File: src/rtl/riscv_pkg.sv
// ============================================================================
// Module      : riscv_pkg
// Description : Shared fetch/decode constants, opcodes and fetch FSM types.
// Revision    : 1.0
// ============================================================================
`default_nettype none

package riscv_pkg;

    localparam logic [6:0] OPC_OP     = 7'b0110011;
    localparam logic [6:0] OPC_OP_IMM = 7'b0010011;
    localparam logic [6:0] OPC_LOAD   = 7'b0000011;
    localparam logic [6:0] OPC_STORE  = 7'b0100011;
    localparam logic [6:0] OPC_BRANCH = 7'b1100011;

    localparam logic [31:0] DEFAULT_RESET_PC  = 32'h0000_0000;
    // addi x0,x0,0
    localparam logic [31:0] DEFAULT_NOP_INSTR = {25'd0, OPC_OP_IMM};

    typedef enum logic [1:0] {
        IDLE = 2'd0,
        REQ  = 2'd1,
        WAIT = 2'd2
    } fetch_state_t;

    typedef struct packed {
        logic [31:0] instr;
        logic [31:0] pc;
    } fetch_entry_t;

endpackage

`default_nettype wire

File: src/rtl/instr_skid_buffer.sv
// ============================================================================
// Module      : instr_skid_buffer
// Description : Output register plus one skid entry carrying {instruction, pc}.
// Revision    : 1.0
// ============================================================================
`default_nettype none

module instr_skid_buffer
    import riscv_pkg::*;
#(
    parameter logic [31:0] RESET_PC  = DEFAULT_RESET_PC,
    parameter logic [31:0] NOP_INSTR = DEFAULT_NOP_INSTR
) (
    input  logic        clk,
    input  logic        rst_n,
    input  logic        i_push,
    input  logic [31:0] i_instr,
    input  logic [31:0] i_pc,
    input  logic        i_pop,
    input  logic        i_flush,
    output logic        o_valid,
    output logic [31:0] o_instr,
    output logic [31:0] o_pc,
    output logic        o_skid_valid
);

    fetch_entry_t r_out;
    fetch_entry_t r_skid;
    logic         r_out_valid;
    logic         r_skid_valid;
    fetch_entry_t w_push_entry;
    logic         w_consume;

    assign w_push_entry = '{instr: i_instr, pc: i_pc};
    assign w_consume    = r_out_valid & i_pop;

    always_ff @(posedge clk or negedge rst_n) begin
        if (!rst_n) begin
            r_out_valid  <= 1'b0;
            r_out        <= '{instr: NOP_INSTR, pc: RESET_PC};
            r_skid_valid <= 1'b0;
            r_skid       <= '{instr: NOP_INSTR, pc: RESET_PC};
        end else if (i_flush) begin
            r_out_valid  <= 1'b0;
            r_out.instr  <= NOP_INSTR;
            r_skid_valid <= 1'b0;
        end else if (w_consume) begin
            if (r_skid_valid) begin
                r_out        <= r_skid;
                r_skid_valid <= i_push;
                if (i_push) begin
                    r_skid <= w_push_entry;
                end
            end else if (i_push) begin
                r_out <= w_push_entry;
            end else begin
                r_out_valid <= 1'b0;
                r_out.instr <= NOP_INSTR;
            end
        end else if (i_push) begin
            // Held output: the arriving word parks in the skid entry
            if (!r_out_valid) begin
                r_out_valid <= 1'b1;
                r_out       <= w_push_entry;
            end else begin
                r_skid_valid <= 1'b1;
                r_skid       <= w_push_entry;
            end
        end
    end

    assign o_valid      = r_out_valid;
    assign o_instr      = r_out.instr;
    assign o_pc         = r_out.pc;
    assign o_skid_valid = r_skid_valid;

endmodule

`default_nettype wire

File: src/rtl/instruction_fetch_unit.sv
// ============================================================================
// Module      : instruction_fetch_unit
// Description : PC owner and single-outstanding imem fetcher with redirect.
// Revision    : 1.0
// ============================================================================
`default_nettype none

module instruction_fetch_unit
    import riscv_pkg::*;
#(
    parameter logic [31:0] RESET_PC  = DEFAULT_RESET_PC,
    parameter logic [31:0] NOP_INSTR = DEFAULT_NOP_INSTR
) (
    input  logic        clk,
    input  logic        resetn,
    input  logic        stall,
    input  logic        branch_taken,
    input  logic [31:0] branch_target,
    output logic        imem_req,
    output logic [31:0] imem_addr,
    input  logic        imem_gnt,
    input  logic        imem_rvalid,
    input  logic [31:0] imem_rdata,
    output logic [31:0] instruction,
    output logic [31:0] pc,
    output logic        instr_valid
);

    fetch_state_t r_state;
    logic [31:0]  r_fetch_pc;
    logic [31:0]  r_req_pc;
    logic         r_drop;

    logic         w_skid_valid;
    logic         w_redirect;
    logic [31:0]  w_target;
    logic         w_gnt;
    logic         w_push;

    assign w_redirect = branch_taken & instr_valid & ~stall;
    assign w_target   = branch_target & 32'hFFFF_FFFC;
    assign imem_req   = (r_state == REQ) & ~w_skid_valid;
    assign imem_addr  = r_fetch_pc;
    assign w_gnt      = imem_req & imem_gnt;
    // A response landing together with a redirect is wrong-path as well
    assign w_push     = (r_state == WAIT) & imem_rvalid & ~r_drop & ~w_redirect;

    always_ff @(posedge clk or negedge resetn) begin
        if (!resetn) begin
            r_state    <= IDLE;
            r_fetch_pc <= RESET_PC;
            r_req_pc   <= RESET_PC;
            r_drop     <= 1'b0;
        end else begin
            case (r_state)
                IDLE: begin
                    r_state <= REQ;
                end
                REQ: begin
                    if (w_gnt) begin
                        r_req_pc   <= r_fetch_pc;
                        r_fetch_pc <= r_fetch_pc + 32'd4;
                        r_state    <= WAIT;
                        r_drop     <= w_redirect;
                    end
                end
                WAIT: begin
                    if (imem_rvalid) begin
                        r_state <= REQ;
                        r_drop  <= 1'b0;
                    end else if (w_redirect) begin
                        r_drop <= 1'b1;
                    end
                end
                default: begin
                    r_state <= IDLE;
                end
            endcase
            if (w_redirect) begin
                r_fetch_pc <= w_target;
            end
        end
    end

    instr_skid_buffer #(
        .RESET_PC  (RESET_PC),
        .NOP_INSTR (NOP_INSTR)
    ) u_skid (
        .clk          (clk),
        .rst_n        (resetn),
        .i_push       (w_push),
        .i_instr      (imem_rdata),
        .i_pc         (r_req_pc),
        .i_pop        (~stall),
        .i_flush      (w_redirect),
        .o_valid      (instr_valid),
        .o_instr      (instruction),
        .o_pc         (pc),
        .o_skid_valid (w_skid_valid)
    );

endmodule

`default_nettype wire

File: config.mk
export PLATFORM = asap7
export DESIGN_NAME = instruction_fetch_unit
export DESIGN_NICKNAME = d
export VERILOG_FILES = /design/src/rtl/riscv_pkg.sv /design/src/rtl/instr_skid_buffer.sv /design/src/rtl/instruction_fetch_unit.sv
export SDC_FILE = /design/constraint.sdc
export NUM_CORES = 1
export LEC_CHECK = 0
export BUFFER_PORTS_ARGS = -buffer_cell BUFx2_ASAP7_75t_R
export CORE_AREA = 1 1 19.7 19.9
export CORNER = WC
export DETAILED_ROUTE_END_ITERATION = 10
export DIE_AREA = 0 0 20.7 20.9
export HOLD_SLACK_MARGIN = 8.0
export SYNTH_ARGS = -nofsm -noshare
export SYNTH_HDL_FRONTEND = slang
export SYNTH_SLANG_ARGS = --single-unit
File: constraint.sdc
# times in ps, capacitances in fF
create_clock -name clk -period 430 [get_ports clk]
set_input_delay 21.5 -clock clk [delete_from_list [all_inputs] [get_ports clk]]
set_output_delay 21.5 -clock clk [all_outputs]
set_load 1 [all_outputs]
Word level (Yosys, flattened, before mapping). Index checks and enable logic that the tools add are counted.

Memories: 0. Bits of input ports: 70. Latch bits: 0. Bits in writable memories: 0. ROM bits: 0. Output and inout bits: 98. Register bits after elaboration: 197.

Shift operators: 0. Multiplexer cells: 32. Magnitude comparators: 0. Divide/modulo/power cells: 0. Add/sub/neg operators: 1. Bitwise operators: 12. Equality and inequality tests: 11. Reduce and logical (&&, ||, !) cells: 18. Multiply operators: 0.

Operators by type and width (number): 64-bit 2-to-1 mux (9); 32-bit 2-to-1 mux (6); 32-bit by 3-bit adder with 32-bit output, second input constant (1); 1-bit 2-to-1 mux (13); 3-bit != test, second input constant (4); 2-bit nonzero test (6); 2-bit AND reduction (5); 1-bit AND (8); 2-bit != test, second input constant (3); 2-bit one-hot mux with 3 select lines (1); 3-bit AND reduction (2); 3-bit nonzero test (2); 5-bit AND reduction (1); 2-bit 2-to-1 mux (2); 2-bit by 1-bit != test with 1-bit output, second input constant (2); 1-bit NOT (4); 4-bit AND reduction (1); 2-bit by 1-bit equality test with 1-bit output, second input constant (1); 2-bit equality test, second input constant (1); 2-bit logical NOT (1); 1-bit one-hot mux with 2 select lines (1).

Longest topological paths before layout. Gate-level depths: netlist of the first run.

Word-level depth: 8. Gate-level depth with buffers: 8. Depth with buffers taken out: 5.

Cells and area by module. A second synthesis of the first run with hierarchy kept.

Cells, all modules: 979. Area total of the unflattened synthesis: 142.986 um^2.

By module, submodules not included: instr_skid_buffer (cells each 617, seq. area each 49.280 um^2, times used 1, area each 92.685 um^2); instruction_fetch_unit (cells each 362, seq. area each 23.882 um^2, times used 1, area each 50.301 um^2).

Worst setup path before layout of the first run. OpenSTA, ideal clock, no wires.

Kind: reg2reg. Start: register r_fetch_pc[4], in the netlist imem_addr[4]. End: register r_fetch_pc[26], in the netlist imem_addr[26]. Data required time: 396.7 ps. Data arrival time: 444.0 ps. Stages on the path, launching flop included: 7. Path slack: -47.3 ps. Path through: DFFASRHQNx1 OR5x1 OR4x1 OR3x1 OAI21x1 AO32x1 BUFx2.

Longest elaborated chain between the ends: 4.

RTL lines: from (decl) (line instruction_fetch_unit.sv:30) `logic [31:0] r_fetch_pc;`; from (signal assigned) (line instruction_fetch_unit.sv:62) `r_fetch_pc <= r_fetch_pc + 32'd4;`; from (signal assigned) (line instruction_fetch_unit.sv:80) `r_fetch_pc <= w_target;`; 32-bit by 3-bit adder with 32-bit output (line instruction_fetch_unit.sv:62); 32-bit 2-to-1 mux (line instruction_fetch_unit.sv:60) `if (w_gnt) begin`; 32-bit 2-to-1 mux (line instruction_fetch_unit.sv:55) `case (r_state)`; 32-bit 2-to-1 mux (line instruction_fetch_unit.sv:79) `if (w_redirect) begin`.

Every way passes these cells. The select of a mux whose other input is x is not followed. A chain may end at the register's enable or synchronous reset.

Worst setup path in the final report of the first run.
Start: register r_fetch_pc[2], in the netlist imem_addr[2]. End: register r_fetch_pc[23], in the netlist imem_addr[23].

Same word-level chain as after synthesis.

==> impl_metrics.json, run 1 <==
{
  "outcome": "finished, violations left",
  "violations": "negative setup slack",
  "area_delta_synth_final_pct": 36.0,
  "min_path_type": "primary input to flip-flop",
  "viasPerCell": 6.48,
  "route.detailed.drc": 0,
  "start_util_pct": 39.7,
  "fin_util_pct": 54.0,
  "ir_drop_uv": 3390,
  "grt_overflow_total": 0,
  "setup_viol": 18,
  "grt_use_total_pct": 9.61,
  "dp_hpwl_mm": 2.34,
  "post_drt_wl_per_cell_um": 2.01,
  "via_count": 11000,
  "post_dp_cell_area_um2": 164,
  "worstMarginPinSlew_ps": 170,
  "hold_violations": 0,
  "clk_path_buf_depth": 2,
  "mappedNetlistArea_um2": 138,
  "maxCapViolations": 0,
  "leakage_uw": 1.96,
  "power.density_nw_per_um2": 9570,
  "die_area_um2": 433,
  "synth_seq_cells": 189,
  "slew_headroom_pct": 46.8,
  "finalCritPeriodShare_pct": 106,
  "synth_cell_type_count": 34,
  "final_area_um2": 188,
  "clkTransAtPathRegs_ps": 28,
  "io_buffers": 161,
  "worstPathRequired_ps": 524,
  "htreeDepth": 4,
  "cp-end-kind": "flip-flop",
  "grt_setup_unrepaired": "true",
  "netlist_instances": 928,
  "skew_ps": 9.78,
  "grt_max_degree": 57,
  "cts_made_buffers": 17,
  "fin_crit_ps": 455,
  "cts_tree": "done",
  "grt_pass1_vias": 10400,
  "diodes": 0,
  "coreArea_um2": 347,
  "ios": 168,
  "insertion_delay_ps": 127,
  "first_pass_iters": 3,
  "postRouteAntennaNets": 0,
  "avgSynthCellArea_um2": 0.149,
  "fin_cells": 1697,
  "die_h_um": 20.9,
  "drive_above_1_share_pct": 42.9,
  "drv_slew": 0,
  "fp.dieW_um": 20.7,
  "cts-root-buf": "BUFx4",
  "cp_max_fo": 5,
  "drt_iter0_drc": 250,
  "synth-seq-area-share_pct": 52.0,
  "clock_sinks": 189,
  "gp_congestion": 0.565,
  "wirelength_mm": 3.40,
  "power_uw": 1790,
  "synth_warnings": 1,
  "start_kind": "flip-flop",
  "hold_ws_ps": 14.0,
  "setup_slack_ps": -25.2,
  "grt_pass1_wl_mm": 5.34,
  "arrival_ps": 549,
  "fin_nets": 1616,
  "fmax_mhz": 2200,
  "dp.cells": 1433,
  "critical_path_class": "flip-flop to flip-flop",
  "fp-row-count": 69
}
[final timing paths]
kind | slack [ps] | start | to | depth (start not counted)
min in group asynchronous | 27 | resetn | imem_addr[11] | 6
max reg2reg | -25 | imem_addr[2] | imem_addr[23] | 6
min | 14 | branch_target[20] | imem_addr[20] | 6
max in group asynchronous | 290 | resetn | u_skid.o_instr[0] | 6
max | -25 | imem_addr[2] | imem_addr[23] | 6
min reg2reg | 86 | u_skid.r_skid[21] | u_skid.r_skid[21] | 1
[through the flow]
step	TNS (ps)	setup WS [ps]
2_1_floorplan	-330	-40.3
3_3_place_gp	-139	-23.5
3_5_place_dp	-193	-26.5
4_1_cts	-206	-20.9
5_1_grt	-474	-28.5
6_report	-232	-25.2
[layout make-up]
class / count / area, um^2
fill: 1844 / 160
sequential: 189 / 71.6
multi-input combinational: 539 / 55.4
timing repair buffer: 480 / 36.9
tie: 193 / 8.44
inverter: 126 / 5.54
clock buffer: 23 / 4.53
tap: 138 / 4.02
clock inverter: 9 / 1.06
[worst max-delay path: stages (launching register included)]
cell	delay [ps]
DFFASRHQNx1	94
OR5x1	101
BUFx3	44
OR3x1	46
OR4x1	66
XNOR2x2	47
AO21x1	27
[flip-flops by register name, indices dropped and copies added, names as in the netlist]
| register | cells |
|---|---|
| r_drop | 1 |
| u_skid.o_instr | 32 |
| u_skid.o_pc | 30 |
| r_state | 2 |
| u_skid.o_valid | 1 |
| imem_addr | 30 |
| u_skid.r_skid | 62 |
| u_skid.o_skid_valid | 1 |
| r_req_pc | 30 |
[Yosys cell counts (all sizes together)]
cell type	instances	area (um^2)
OAI21	10	1.17
NOR2	12	1.05
TIEHI	1	0.0437
AO21	125	11.0
NAND2	40	3.50
OR3	18	1.57
OA22	4	0.583
NOR3	4	0.642
AND3	47	4.11
TIELO	1	0.0437
AOI211	31	5.42
AO22	1	0.131
AO221	2	0.292
OA211	5	0.583
INV	126	5.53
AOI22	1	0.146
AOI221	1	0.204
OR2	4	0.350
AO32	32	3.73
AO31	1	0.233
DFFASRHQN	189	71.6
AND4	2	0.204
XNOR2	12	1.95
AND2	94	8.28
OR5	10	1.17
OA21	32	3.27
OR4	18	1.84
BUF	72	5.35
AOI21	33	3.85
[layout by cell type, fill, tap and decap left out, types with 2 or more instances in the layout]
master       instances
BUFx2              438
DFFASRHQNx1        189
TIEHIx1            189
INVx1              124
AO21x1             123
AND2x2              93
AND3x1              47
NAND2x1             39
AOI21x1             33
AO32x1              32
OA21x2              32
AOI211x1            31
BUFx3               21
BUFx10              20
OR3x1               18
OR4x1               18
BUFx6f              14
NOR2x1              11
OR5x1               10
OAI21x1             10
XNOR2x2             10
OA211x2              5
OR2x2                4
NOR3x1               4
OA22x2               4
TIELOx1              4
BUFx8                4
BUFx5                4
INVx4                3
INVx2                2
XNOR2x1              2
AND4x1               2
AO21x2               2
INVx6                2
INVx3                2
[per-layer routing]
layer,vias up,global-route usage (%),wire (um)
M3,645,19.4,1680
M6,0,0,0
M1,4164,-,-
M5,0,2.28,106
M2,6064,22.7,1320
M7,-,0,0
M4,120,2.70,297
[cells by family after synthesis]
kind of cell / Yosys count / share of synthesized area (%)
other: 2 / 0.0635
AO/OA/AOI/OAI: 278 / 22.2
buffers and inverters: 198 / 7.89
XOR/XNOR: 12 / 1.42
flip-flops: 189 / 52.0
AND/OR/NAND/NOR: 249 / 16.5
[power breakdown]
part	internal, uW	leakage, uW	switching, uW	total (uW)
Clock	180	0.107	155	335
Sequential	584	0.461	81.0	665
Combinational	421	1.39	371	794
Total	1190	1.96	607	1790
[timing repair]
action / 4_1_cts / 5_1_grt
endpoints found under the hold margin: 206 / 1
endpoints found under the setup margin: 44 / 114
gates cloned: 0 / 2
hold buffers: 225 / 1
setup buffers: 0 / 4
pin swaps: 14 / 24
Note: power is estimated with default switching activity, not from simulation.
==> inputs of run 2 (changes only) <==
--- a/config.mk
+++ b/config.mk
@@ -6,11 +6,14 @@
 export NUM_CORES = 1
 export LEC_CHECK = 0
 export BUFFER_PORTS_ARGS = -buffer_cell BUFx2_ASAP7_75t_R
+export CELL_PAD_IN_SITES_DETAIL_PLACEMENT = 1
+export CELL_PAD_IN_SITES_GLOBAL_PLACEMENT = 1
 export CORE_AREA = 1 1 19.7 19.9
 export CORNER = WC
 export DETAILED_ROUTE_END_ITERATION = 10
 export DIE_AREA = 0 0 20.7 20.9
 export HOLD_SLACK_MARGIN = 8.0
+export PLACE_DENSITY_LB_ADDON = 0.1
 export SYNTH_ARGS = -nofsm -noshare
 export SYNTH_HDL_FRONTEND = slang
 export SYNTH_SLANG_ARGS = --single-unit
==> impl_metrics.json, run 2 (synthesis gave the netlist of run 1 again) <==
{
  "viasPerCell": 6.60,
  "power.density_nw_per_um2": 9550,
  "cts-root-buf": "BUFx4",
  "worstMarginPinSlew_ps": 184,
  "start_kind": "flip-flop",
  "dp_hpwl_mm": 2.38,
  "clk_path_buf_depth": 2,
  "ios": 168,
  "critical_path_class": "flip-flop to flip-flop",
  "postRouteAntennaNets": 0,
  "htreeDepth": 4,
  "fin_nets": 1634,
  "wl_m4_um": 276,
  "grt_pass1_wl_mm": 5.69,
  "fin_cells": 1715,
  "crit_path_top_delay_cell": "OR5x1",
  "setup_tns_ps": -256,
  "largest_reg_flops": 62,
  "cp-end-kind": "flip-flop",
  "grt_setup_unrepaired": "true",
  "violations": "negative setup slack",
  "grt_use_total_pct": 10.3,
  "cts_tree": "done",
  "io_buffers": 161,
  "m3RoutedLength_mm": 1.81,
  "skew_ps": 8.69,
  "insertion_delay_ps": 129,
  "fp-row-count": 69,
  "die_h_um": 20.9,
  "hold_violations": 0,
  "final_cell_mix": "BUFx2 (443), DFFASRHQNx1 (189), TIEHIx1 (189)",
  "fin_crit_ps": 455,
  "worstPathRequired_ps": 548,
  "top_register": "u_skid.r_skid",
  "grt_overflow_total": 0,
  "area_delta_synth_final_pct": 38.2,
  "clkTransAtPathRegs_ps": 29,
  "finalCritPeriodShare_pct": 106,
  "wirelength_mm": 3.71,
  "arrival_ps": 573,
  "route.detailed.drc": 0,
  "clock_sinks": 189,
  "outcome": "finished, violations left",
  "first_pass_iters": 4,
  "setup_slack_ps": -25.1,
  "grt_pass1_vias": 10800,
  "post_drt_wl_per_cell_um": 2.16,
  "ir_drop_uv": 3290,
  "drv_slew": 0,
  "layout_commonest_cell": "BUFx2",
  "m2_length_mm": 1.54,
  "min_path_type": "primary input to flip-flop",
  "leakage_uw": 2.07,
  "cp_max_fo": 5,
  "grt_max_degree": 67,
  "fp.dieW_um": 20.7,
  "dp.cells": 1427,
  "coreArea_um2": 347,
  "fmax_mhz": 2200,
  "setup_viol": 28,
  "die_area_um2": 433,
  "drive_above_1_share_pct": 43.6,
  "cp_slowest_stage_delay_ps": 98,
  "slew_headroom_pct": 42.5,
  "crit_chain": "OR5x1 -> OR4x1 -> OR3x1 -> OA211x2 -> AO21x2",
  "cts_made_buffers": 17,
  "start_util_pct": 39.7,
  "via_count": 11300,
  "drt_iter0_drc": 269,
  "diodes": 0,
  "gp_congestion": 0.564,
  "maxCapViolations": 0
}
run 2: changes by cell type in the layout (fill, tap and decap cells not counted), sizes merged:
| cell | delta |
|---|---|
| BUF | +17 |
| INV | +2 |
| CKINVDC | -1 |
run 2: per-layer routing:
layer  share of wire (%)  vias up  track usage, %
M1                     -     4200               -
M2                    41     6399            25.2
M3                    49      604            20.7
M4                   7.4      109            2.42
M5                   2.3        0            2.28
M6                     0        0               0
M7                     0        -               0
run 2: area by class of cell:
class / instances / area (um^2)
flip-flops and latches: 189 / 71.6
multi-input cells: 539 / 55.3
inverters: 126 / 5.55
fillers: 2542 / 157
well taps: 138 / 4.02
tie cells: 193 / 8.44
clock inverters: 10 / 0.977
repair buffers: 498 / 40.5
clock buffers: 22 / 4.10
run 2: report_power, final:
part | switching [uW] | internal [uW] | total [uW]
sequential | 82.2 | 584 | 666
clock | 158 | 164 | 322
combinational | 383 | 448 | 832
run 2: worst max-delay path, delay by kind of cell, from the launching register on:
kind	cells	cell delay (ps)
AO/OA/AOI/OAI	2	99
flip-flops	1	95
AND/OR/NAND/NOR	3	248
run 2: final timing paths:
kind | startpoint | endpoint | slack, ps | cells past startpoint
worst max register to register | imem_addr[2] | imem_addr[24] | -25 | 5
worst min register to register | u_skid.r_skid[29] | u_skid.r_skid[29] | 85 | 1
max in group asynchronous | resetn | u_skid.o_instr[4] | 280 | 6
min in group asynchronous | resetn | r_req_pc[17] | 25 | 6
worst max-delay path | imem_addr[2] | imem_addr[24] | -25 | 5
worst min-delay path | imem_gnt | imem_addr[2] | 13 | 4
run 2: per-stage QoR:
| stage | util (%) | power [uW] | worst slack (ps) | area [um^2] | hold WS (ps) |
|---|---|---|---|---|---|
| final | 54.9 | 1820 | -25.1 | 191 | 13.4 |
| after floorplan | - | 1190 | -40.3 | 146 | -21.3 |
| after global placement | 47.3 | 1430 | -21.4 | 164 | 48.0 |
| after detailed placement | 47.3 | 1430 | -21.4 | 164 | 47.1 |
| after global routing | 54.9 | 1890 | -28.0 | 191 | 9.11 |
| after CTS | 53.8 | 1790 | -19.7 | 187 | 9.66 |
run 2: timing repair:
action                     in CTS  in global routing
pin swaps                      11                 22
gates cloned                    0                  5
hold endpoints to repair      225                  1
hold buffers                  233                  1
setup endpoints to repair      51                110
setup buffers                   2                 16
==> inputs of run 3 (changes only) <==
--- a/config.mk
+++ b/config.mk
@@ -6,12 +6,13 @@
 export NUM_CORES = 1
 export LEC_CHECK = 0
 export BUFFER_PORTS_ARGS = -buffer_cell BUFx2_ASAP7_75t_R
+export CAP_MARGIN = 10
 export CELL_PAD_IN_SITES_DETAIL_PLACEMENT = 1
 export CELL_PAD_IN_SITES_GLOBAL_PLACEMENT = 1
-export CORE_AREA = 1 1 19.7 19.9
+export CORE_AREA = 1 1 21 21.2
 export CORNER = WC
 export DETAILED_ROUTE_END_ITERATION = 10
-export DIE_AREA = 0 0 20.7 20.9
+export DIE_AREA = 0 0 22 22.2
 export HOLD_SLACK_MARGIN = 8.0
 export PLACE_DENSITY_LB_ADDON = 0.1
 export SYNTH_ARGS = -nofsm -noshare
==> constraint.sdc (replaced) <==
# times in ps, capacitances in fF
create_clock -name clk -period 430 [get_ports clk]
set_input_delay 21.5 -clock clk [delete_from_list [all_inputs] [get_ports clk]]
set_output_delay 21.5 -clock clk [all_outputs]
set_load 0.5 [all_outputs]
==> impl_metrics.json, run 3 (synthesis gave the netlist of run 1 again) <==
{
  "drt_iter0_drc": 221,
  "pre_cts_ws_ps": -23.7,
  "busiest_layer": "M2",
  "grt_overflow_total": 0,
  "m2_usage_pct": 22.8,
  "route.detailed.drc": 0,
  "worstPathRequired_ps": 548,
  "cts_made_buffers": 17,
  "io_buffers": 161,
  "via_count": 11300,
  "viasPerCell": 6.54,
  "grt_pass1_wl_mm": 5.82,
  "multi_input_area_um2": 56.5,
  "cts_tree": "done",
  "start_util_pct": 34.6,
  "coreArea_um2": 398,
  "layout_commonest_cell": "BUFx2",
  "final_cell_mix": "BUFx2 (439), DFFASRHQNx1 (189), TIEHIx1 (189)",
  "fp-row-count": 74,
  "gp_congestion": 0.547,
  "fin_crit_ps": 457,
  "top_register": "u_skid.r_skid",
  "critical_path_class": "flip-flop to flip-flop",
  "cts-root-buf": "BUFx4",
  "clk_path_buf_depth": 2,
  "clkTransAtPathRegs_ps": 27,
  "ios": 168,
  "ff_latch_area_um2": 71.6,
  "die_h_um": 22.2,
  "start_kind": "flip-flop",
  "finalCritPeriodShare_pct": 106,
  "hold_violations": 0,
  "arrival_ps": 575,
  "outcome": "finished, violations left",
  "maxCapViolations": 0,
  "slew_headroom_pct": 37.9,
  "leakage_uw": 2.08,
  "use_m4_pct": 2.20,
  "skew_ps": 8.27,
  "post_dp_cell_area_um2": 164,
  "fmax_mhz": 2190,
  "grt_use_total_pct": 9.49,
  "min_path_type": "primary input to flip-flop",
  "setup_slack_ps": -27.5,
  "worstMarginPinSlew_ps": 199,
  "post_drt_wl_per_cell_um": 2.24,
  "postRouteAntennaNets": 0,
  "clock_sinks": 189,
  "power.density_nw_per_um2": 9560,
  "area_delta_synth_final_pct": 39.2,
  "die_area_um2": 488,
  "insertion_delay_ps": 130,
  "largest_reg_flops": 62,
  "wirelength_mm": 3.87,
  "violations": "negative setup slack",
  "fp.dieW_um": 22,
  "hold_ws_ps": 16.8,
  "diodes": 0,
  "first_pass_iters": 3,
  "nFillCells": 2785,
  "fin_nets": 1636,
  "drive_above_1_share_pct": 43.8,
  "dp_hpwl_mm": 2.62,
  "grtUsagem3_pct": 19.0,
  "drv_slew": 0,
  "grt_setup_unrepaired": "true",
  "grt_max_degree": 44,
  "cp_max_fo": 5,
  "grt_pass1_vias": 10600,
  "cp-end-kind": "flip-flop",
  "ir_drop_uv": 2950,
  "setup_viol": 46,
  "final_area_um2": 192,
  "htreeDepth": 4
}
## run 3: cell count changes in the layout (fill, tap and decap cells not counted), sizes merged
cell	change
BUF	+5
INV	-3
## run 3: where the power goes
| part | internal (uW) | switching, uW |
|---|---|---|
| registers | 584 | 84.8 |
| clock network | 181 | 150 |
| logic | 464 | 368 |
## run 3: what timing repair did
action,in CTS,in global routing
setup buffers,1,21
setup endpoints to repair,56,145
hold buffers,225,3
pin swaps,19,29
cloned,0,9
endpoints found under the hold margin,265,4
## run 3: routing by layer
| layer | wire [um] | up-vias |
|---|---|---|
| M1 | - | 4205 |
| M2 | 1630 | 6447 |
| M3 | 1890 | 522 |
| M4 | 245 | 122 |
| M5 | 109 | 0 |
| M6 | 0 | 0 |
| M7 | 0 | - |
## run 3: layout make-up
class / count / share of cell area (%)
Inverter: 126 / 2.89
Timing Repair Buffer: 500 / 20.9
Sequential cell: 189 / 37.3
Clock buffer: 25 / 2.44
Tie cell: 193 / 4.40
Clock inverter: 7 / 0.304
Multi-Input combinational cell: 539 / 29.4
Tap cell: 148 / 2.25
## run 3: critical path, stage by stage, from the launching register on
cell	delay, ps
DFFASRHQNx1	95
OR5x1	102
BUFx3	44
OR3x1	45
OR5x1	79
AND2x2	38
AO32x1	43
## run 3: path summary, 6_finish.rpt
check	from	end	slack, ps	depth (start not counted)
max in group asynchronous	resetn	imem_addr[6]	207	8
hold reg to reg	u_skid.r_skid[6]	u_skid.r_skid[6]	86	1
setup / recovery	imem_addr[4]	imem_addr[26]	-27	6
hold / removal	branch_target[11]	imem_addr[11]	17	6
min in group asynchronous	resetn	u_skid.r_skid[29]	34	6
setup reg to reg	imem_addr[4]	imem_addr[26]	-27	6
## run 3: metrics by stage
| stage | instances | total power [uW] | setup TNS, ps | utilization, % |
|---|---|---|---|---|
| 6_report | 1727 | 1830 | -516 | 48.2 |
| 5_1_grt | 1727 | 1910 | -1072 | 48.2 |
| 4_1_cts | 1694 | 1780 | -250 | 46.8 |
| 3_5_place_dp | 1436 | 1420 | -234 | 41.2 |
| 3_3_place_gp | 1436 | 1410 | -141 | 41.2 |
| 2_1_floorplan | 1119 | 1170 | -329 | - |
